<file path="config.mk">
export PLATFORM = asap7
export DESIGN_NAME = pa_out_fifo
export DESIGN_NICKNAME = d
export VERILOG_FILES = /design/src/rtl/pa_out_fifo.sv
export SDC_FILE = /design/constraint.sdc
export NUM_CORES = 1
export LEC_CHECK = 0
export ABC_AREA = 1
export BUFFER_PORTS_ARGS = -buffer_cell BUFx2_ASAP7_75t_R
export CORE_UTILIZATION = 40
export CORNER = BC
export DETAILED_ROUTE_END_ITERATION = 10
export GPL_TIMING_DRIVEN = 0
export SLEW_MARGIN = 25
export SYNTH_ARGS = -nofsm -noshare
export SYNTH_HDL_FRONTEND = slang
export SYNTH_SLANG_ARGS = --single-unit
</file>
<file path="constraint.sdc">
# times in ps, capacitances in fF
create_clock -name clock -period 590 [get_ports clock]
set_clock_uncertainty 20 [all_clocks]
set_input_delay 177 -clock clock [delete_from_list [all_inputs] [get_ports clock]]
set_output_delay 177 -clock clock [all_outputs]
set_load 1 [all_outputs]
</file>
<file path="src/rtl/pa_out_fifo.sv">
// pa_out_fifo
// ----------------------------------------------------------------------------
// Parallel-output stage. Bytes written through wr_data/wr_en are queued in a
// small circular FIFO. A drain state machine pops one byte at a time, drives
// it on pa_out and qualifies it with pa_strobe for STROBE_CYCLES clocks. With
// ACK_EN=1 it then waits (without timeout) for pa_ack before moving on. One
// strobe-low GAP cycle always separates consecutive bytes.
//
// Ports:
//   clock       single clock for all logic
//   reset       synchronous, active-high; discards queued and in-flight data
//   wr_data     byte to enqueue
//   wr_en       enqueue wr_data on this edge when not full
//   pa_out      byte driven to the port (holds last value when idle)
//   pa_strobe   high while pa_out carries a newly launched byte
//   pa_ack      consumer acknowledge, only looked at in WAIT_ACK
//   fifo_empty  FIFO holds no entries
//   fifo_full   FIFO holds DEPTH entries
//   level       current entry count
//   overflow    sticky, set by a write attempt while full
//   busy        state machine is not idle
//   isr         level interrupt: room available (!fifo_full)
// ----------------------------------------------------------------------------
module pa_out_fifo #(
    parameter int DEPTH         = 4,
    parameter int STROBE_CYCLES = 2,
    parameter int ACK_EN        = 1
) (
    input  logic                     clock,
    input  logic                     reset,
    input  logic [7:0]               wr_data,
    input  logic                     wr_en,
    output logic [7:0]               pa_out,
    output logic                     pa_strobe,
    input  logic                     pa_ack,
    output logic                     fifo_empty,
    output logic                     fifo_full,
    output logic [$clog2(DEPTH):0]   level,
    output logic                     overflow,
    output logic                     busy,
    output logic                     isr
);

    localparam int PTR_W  = $clog2(DEPTH);
    localparam int LVL_W  = PTR_W + 1;
    localparam int SCNT_W = (STROBE_CYCLES > 1) ? $clog2(STROBE_CYCLES) : 1;

    localparam logic [SCNT_W-1:0] SCNT_LOAD = SCNT_W'(STROBE_CYCLES - 1);
    localparam logic [SCNT_W-1:0] SCNT_ZERO = SCNT_W'(0);
    localparam logic [SCNT_W-1:0] SCNT_ONE  = SCNT_W'(1);
    localparam logic [LVL_W-1:0]  LVL_FULL  = LVL_W'(DEPTH);
    localparam logic [LVL_W-1:0]  LVL_ZERO  = LVL_W'(0);
    localparam logic [LVL_W-1:0]  LVL_ONE   = LVL_W'(1);
    localparam logic [PTR_W-1:0]  PTR_ZERO  = PTR_W'(0);
    localparam logic [PTR_W-1:0]  PTR_ONE   = PTR_W'(1);

    typedef enum logic [1:0] {
        ST_IDLE     = 2'd0,
        ST_DRIVE    = 2'd1,
        ST_WAIT_ACK = 2'd2,
        ST_GAP      = 2'd3
    } state_t;

    // Registered state
    state_t             state_r;
    logic [7:0]         mem_r [DEPTH];
    logic [PTR_W-1:0]   wr_ptr_r;
    logic [PTR_W-1:0]   rd_ptr_r;
    logic [LVL_W-1:0]   count_r;
    logic [7:0]         out_r;
    logic               strobe_r;
    logic [SCNT_W-1:0]  scnt_r;
    logic               empty_r;
    logic               full_r;
    logic               ovf_r;
    logic               busy_r;
    logic               isr_r;

    // Combinational next values
    state_t             state_nxt_s;
    logic [7:0]         out_nxt_s;
    logic               strobe_nxt_s;
    logic [SCNT_W-1:0]  scnt_nxt_s;
    logic               pop_s;
    logic               push_s;
    logic               ovf_set_s;
    logic [LVL_W-1:0]   count_nxt_s;

    // Drain state machine: next state, launch data, strobe timing, pop request
    always_comb begin
        state_nxt_s  = state_r;
        out_nxt_s    = out_r;
        strobe_nxt_s = strobe_r;
        scnt_nxt_s   = scnt_r;
        pop_s        = 1'b0;
        case (state_r)
            ST_IDLE: begin
                if (!empty_r) begin
                    pop_s        = 1'b1;
                    out_nxt_s    = mem_r[rd_ptr_r];
                    strobe_nxt_s = 1'b1;
                    scnt_nxt_s   = SCNT_LOAD;
                    state_nxt_s  = ST_DRIVE;
                end else begin
                    state_nxt_s  = ST_IDLE;
                end
            end
            ST_DRIVE: begin
                if (scnt_r != SCNT_ZERO) begin
                    scnt_nxt_s   = scnt_r - SCNT_ONE;
                end else begin
                    strobe_nxt_s = 1'b0;
                    if (ACK_EN != 0) begin
                        state_nxt_s = ST_WAIT_ACK;
                    end else begin
                        state_nxt_s = ST_GAP;
                    end
                end
            end
            ST_WAIT_ACK: begin
                strobe_nxt_s = 1'b0;
                if (pa_ack) begin
                    state_nxt_s = ST_GAP;
                end else begin
                    state_nxt_s = ST_WAIT_ACK;
                end
            end
            ST_GAP: begin
                strobe_nxt_s = 1'b0;
                state_nxt_s  = ST_IDLE;
            end
            default: begin
                strobe_nxt_s = 1'b0;
                state_nxt_s  = ST_IDLE;
            end
        endcase
    end

    // FIFO bookkeeping: a write is accepted only when not full at the edge,
    // independent of a pop on the same edge
    always_comb begin
        push_s      = 1'b0;
        ovf_set_s   = 1'b0;
        count_nxt_s = count_r;
        if (wr_en) begin
            if (full_r) begin
                ovf_set_s = 1'b1;
            end else begin
                push_s    = 1'b1;
            end
        end else begin
            push_s    = 1'b0;
        end
        case ({push_s, pop_s})
            2'b10:   count_nxt_s = count_r + LVL_ONE;
            2'b01:   count_nxt_s = count_r - LVL_ONE;
            default: count_nxt_s = count_r;
        endcase
    end

    // Storage array; stale contents are harmless because reset clears pointers
    always_ff @(posedge clock) begin
        if (!reset && push_s) begin
            mem_r[wr_ptr_r] <= wr_data;
        end
    end

    // State, pointers, count and registered status/output flags
    always_ff @(posedge clock) begin
        if (reset) begin
            state_r  <= ST_IDLE;
            wr_ptr_r <= PTR_ZERO;
            rd_ptr_r <= PTR_ZERO;
            count_r  <= LVL_ZERO;
            out_r    <= 8'h00;
            strobe_r <= 1'b0;
            scnt_r   <= SCNT_ZERO;
            empty_r  <= 1'b1;
            full_r   <= 1'b0;
            ovf_r    <= 1'b0;
            busy_r   <= 1'b0;
            isr_r    <= 1'b1;
        end else begin
            state_r  <= state_nxt_s;
            out_r    <= out_nxt_s;
            strobe_r <= strobe_nxt_s;
            scnt_r   <= scnt_nxt_s;
            count_r  <= count_nxt_s;
            // DEPTH is a power of two, so pointers wrap by plain overflow
            if (push_s) begin
                wr_ptr_r <= wr_ptr_r + PTR_ONE;
            end
            if (pop_s) begin
                rd_ptr_r <= rd_ptr_r + PTR_ONE;
            end
            if (ovf_set_s) begin
                ovf_r <= 1'b1;
            end
            // Flags are registered from the next count so they match level
            empty_r  <= (count_nxt_s == LVL_ZERO);
            full_r   <= (count_nxt_s == LVL_FULL);
            isr_r    <= (count_nxt_s != LVL_FULL);
            busy_r   <= (state_nxt_s != ST_IDLE);
        end
    end

    assign pa_out     = out_r;
    assign pa_strobe  = strobe_r;
    assign fifo_empty = empty_r;
    assign fifo_full  = full_r;
    assign level      = count_r;
    assign overflow   = ovf_r;
    assign busy       = busy_r;
    assign isr        = isr_r;

endmodule
</file>
; Yosys cells after proc, flatten, opt, wreduce, memory -nomap -nowiden
; Memory sizes are Yosys's and may differ from the RTL's. A register that Yosys moved wholly into a read port is not among the register bits.
; Cells that the tools add are included.
[op_classes]
addsub = 5
n_eq_ne = 9
bitwise = 1
reduce_logical = 10
muxes = 18
[ops]
columns = cell, count
row1 = 2-to-1 mux 1 bit, 13
row2 = case mux 2 bit (4 select lines), 1
row3 = "equality test 2 bit, second input constant", 3
row4 = case mux 3 bit (2 select lines), 1
row5 = AND reduction 2 bit, 3
row6 = "adder 2 x 1 -> 2 bit, second input constant", 2
row7 = "equality test 2 x 1 -> 1 bit, second input constant", 2
row8 = "!= test 2 bit, second input constant", 2
row9 = nonzero test 2 bit, 2
row10 = "adder 3 x 1 -> 3 bit, second input constant", 1
row11 = "equality test 3 bit, second input constant", 1
row12 = zero test 3 bit, 1
row13 = "!= test 3 bit, second input constant", 1
row14 = case mux 1 bit (3 select lines), 1
row15 = "subtractor 3 x 1 -> 3 bit, second input constant", 1
row16 = zero test 2 bit, 1
row17 = 2-to-1 mux 2 bit, 1
row18 = case mux 1 bit (2 select lines), 1
row19 = OR reduction 2 bit, 1
row20 = logical AND 1 bit, 1
row21 = zero test 1 bit, 1
row22 = NOT 1 bit, 1
row23 = "subtractor 1 bit, second input constant", 1
[totals]
regBits = 16
n_memories = 1
inputBits = 12
ram_bits = 32
wordCells = 55
[mem_list]
columns = name, depth, width, rd, rd_clocked_by_memory_dff, write_ports, line
row1 = mem_r, 4, 8, 1, 1, 1, 66  ; logic [7:0] mem_r [DEPTH];

; Logic depth before layout (Yosys ltp)
[logic_depth]
word_depth = 5
depth_mapped = 8

; Worst setup path after synthesis
; No wires, ideal clock.
[synth_path]
path_type = input -> register
from = input wr_en
to = register isr_r (netlist: isr)
slack_ps = 267.7
arrival_time_ps = 287.1
path_stages = 7
t_required_ps = 554.8
cell_sequence = NAND2x2 INVx1 XOR2x2 XOR2x2 OAI21x1 INVx1 NAND2x2
[synth_via]
elab_chain_cells = 4
word_cells_on_any_way = 5
classes_between = eq/ne: 3 / mux: 2
[synth_lines]
columns = element, line
row1 = "start, declared", 32  ; input logic wr_en,
row2 = 2-to-1 mux 1 bit *, 145  ; if (wr_en) begin
row3 = equality test 2 x 1 -> 1 bit or equality test 2 bit (tied branches), 154  ; case ({push_s, pop_s})
row4 = case mux 3 bit (2 select lines) *, 154
row5 = != test 3 bit *, 202  ; isr_r <= (count_nxt_s != LVL_FULL);
row6 = "end signal, assigned", 202
row7 = "end, declared", 77  ; logic isr_r;
; Mark *: on every way between the ends. The rest lies on a longest branch, timed or not.
; A chain may end at the register's enable or synchronous reset.

; Final worst setup path
[layout_path]
from = register count_r[2] (netlist: level[2])
to = output level[2]
[layout_lines]
columns = element, line
row1 = "start, declared", 69  ; logic [LVL_W-1:0] count_r;
row2 = "start signal, assigned", 188  ; count_r <= count_nxt_s;
row3 = "end, declared", 38  ; output logic [$clog2(DEPTH):0] level,
; No word-level cell between the ends.

==> qor.yml <==
outcome:
  outcome: "complete, no violations"
cts:
  postCtsSetupRepairBufs: 0
  cts-htree-levels: 2
  clkSlewWorstSetupHoldPaths_ps: 35
  clkSinkCount: 56
  root_buffer: "BUFx2"
  cts_buffer_depth: 2
  clk_latency_ps: 44
  cts_buffers: 5
  cts_resized: 0
  cts_tree: "done"
  cts_hold_buf: 0
worst_setup_path:
  crit_arrival_ps: 137
  crit_path_cell_trace: "INVx1 > BUFx2"
  required_ps: 393
  end_kind: "primary output"
  ff2ff_setup_slack_ps: 371
  r2r_start: "state_r[0]$_SDFF_PP0_"
  crit_fanout: 3
  rr_worst_depth: 8
  start_kind: "flop"
  critPathMaxStageDelay_ps: 55
  critPathKind: "flop to primary output"
  crit_slowest_cell: "DFFHQNx1"
  path_buf_inv: 2
  cpLargestDelayFamily: "flip-flops"
  reg2reg_to: "isr$_SDFF_PP1_"
synth:
  ys_ff_latch: 56
  yosysWarnings: 1
  synth_area_leaders: "DFFHQNx1 44%, AO21x1 14%, NOR2x1 12%"
  syn-cell-area_um2: 36.95
  syn_area_per_cell_um2: 0.1278
  synth_cells: 289
  ys_seq_area_frac: 0.4420
  synth.top_cell.area_share: 0.4420
  ys_types: 24
  synthesis.nets: 301
  netlist.top_cell.by_area: "DFFHQNx1"
layout:
  antenna_cells: 0
  drive_above_1_share: 0.2738
  layout_common_cells: "58 x AO21x1, 56 x DFFHQNx1, 50 x NOR2x1, 49 x BUFx2, 33 x INVx1"
  finalInstanceArea_um2: 42.02
  multi_input_comb_area_um2: 17.51
  regArea_um2: 16.33
  layout_commonest_cell: "AO21x1"
  nets: 336
  synthToLayoutAreaGrowth_pct: 13.73
  fill_cells: 471
worst_hold_path:
  hold_path.class: "flop to flop"
  min_to: "pa_out[7]$_SDFFE_PP0P_"
  holdCritStartpoint: "pa_out[7]$_SDFFE_PP0P_"
  whs_path_depth: 2
global_route:
  grt_max_degree: 17
  grt_overflow: 0
  first_global_vias: 2249
  gr-usage-all-layers: 0.05856
  grt_pass1_wl_mm: 1.020
timing:
  finalSetupViolCount: 0
  relSlewSlack: 0.8229
  finalHoldViolCount: 0
  worst_slew_pin_slew_ps: 56.66
  grt_setup_unrepaired: "no"
  slew_viol_final: 0
  fin_crit_ps: 334.1
  timing.final.crit_share: 0.5663
  fmax_mhz: 2993
  fin_setup_tns_ps: 0
floorplan:
  io_pins: 29
  coreArea_um2: 90.32
  dieArea_um2: 134.8
  die_w_um: 11.61
  start_util: 0.4090
  die_h_um: 11.61
  num_rows: 35
placed_design:
  dp_hpwl_um: 455.4
  io_buffers: 28
  dpl_cell_area_um2: 41.03
  gp_congestion: 0.5030
detailed_routing:
  dr_wl_m3_um: 299
  wirelength_um: 635
  drtAntennaViolNets: 0
  vias_per_cell: 5.916
  drcViolationCount: 0
  wl_m4_um: 40
  dr.first_iter.drc_count: 41
  vias: 2337
  wl_per_cell_um: 1.608
  first_pass_iters: 3
  wl_m2_um: 276
power_and_ir_drop:
  power.density_nw_per_um2: 17960
  leakagePower_nw: 24.20
  ir_drop_v: 0.003820
flow_run:
  drv_cap: 0
-- logic make-up after synthesis --
logic type,after synthesis,share of synthesized area
AO/OA/AOI/OAI,98,0.2581
AND/OR/NAND/NOR,80,0.2072
flip-flops,56,0.4420
buffers and inverters,53,0.08406
XOR/XNOR,2,0.008682
-- worst max-delay path by stage --
| stage | startpoint | endpoint | cells after the start | slack, ps |
|---|---|---|---|---|
| floorplan | wr_en | isr$_SDFF_PP1_ | 7 | 268 |
| global placement | wr_en | mem_r[1][6]$_DFFE_PP_ | 8 | 235 |
| detailed placement | wr_en | mem_r[2][6]$_DFFE_PP_ | 8 | 233 |
| CTS | level[2]$_SDFF_PP0_ | level[2] | 2 | 254 |
| global route | level[2]$_SDFF_PP0_ | level[2] | 2 | 250 |
| finish | level[2]$_SDFF_PP0_ | level[2] | 2 | 256 |
-- state kept, by name, indices dropped and copies added (netlist names), 2 cells and up --
signal and count:
rd_ptr_r 2, mem_r 32, wr_ptr_r 2, level 3, state_r 2, pa_out 8
-- cell usage after synthesis (all sizes together) --
cell type	n
AO21	58
DFFHQN	56
NOR2	51
INV	36
BUF	17
OA21	17
AOI21	12
NAND2	9
AND2	8
AND3	8
OAI21	6
AO22	3
NAND3	2
NOR3	2
XOR2	2
AO32	1
OA211	1
-- worst register-to-register path: cells and delay by family, from the launching register on --
family | cells | stage delay, ps
and+or+nand+nor | 4 | 62
AOI/OAI and AO/OA | 2 | 51
DFF | 1 | 43
buffers and inverters | 2 | 32
-- where the power goes --
part	internal [mW]	switching (mW)
sequential	0.267	0.0500
combinational	0.180	0.172
clock	0.0405	0.0456
-- through the flow --
step                      instances  hold WS, ps  total power [mW]  worst slack (ps)  utilization
after CTS                       395        27.77            0.7594             254.2       0.4652
after global placement          387        25.60            0.6758             235.3       0.4542
after global routing            395        29.55            0.7810             250.3       0.4652
after floorplan                 289        24.10            0.6257             267.7            -
final                           395        26.79            0.7547             255.9       0.4652
after detailed placement        387        26.15            0.6767             233.5       0.4542
-- routing by layer --
layer  global-route usage  vias up  part of all wire
M6                      0        0                 0
M7                      0        -                 0
M4                0.01833       16             0.063
M1                      -      998                 -
M3                 0.1219       82              0.47
M2                 0.1291     1241              0.43
M5                0.01500        0             0.028
-- area by class of cell --
class	count	share of cell area
clock buffers	8	0.02359
inverters	36	0.04094
well taps	70	0.04858
plain buffers	17	0.03296
repair buffers	28	0.04858
multi-input cells	180	0.4167
flip-flops and latches	56	0.3886
No activity file was read; power rests on OpenSTA's default activity.
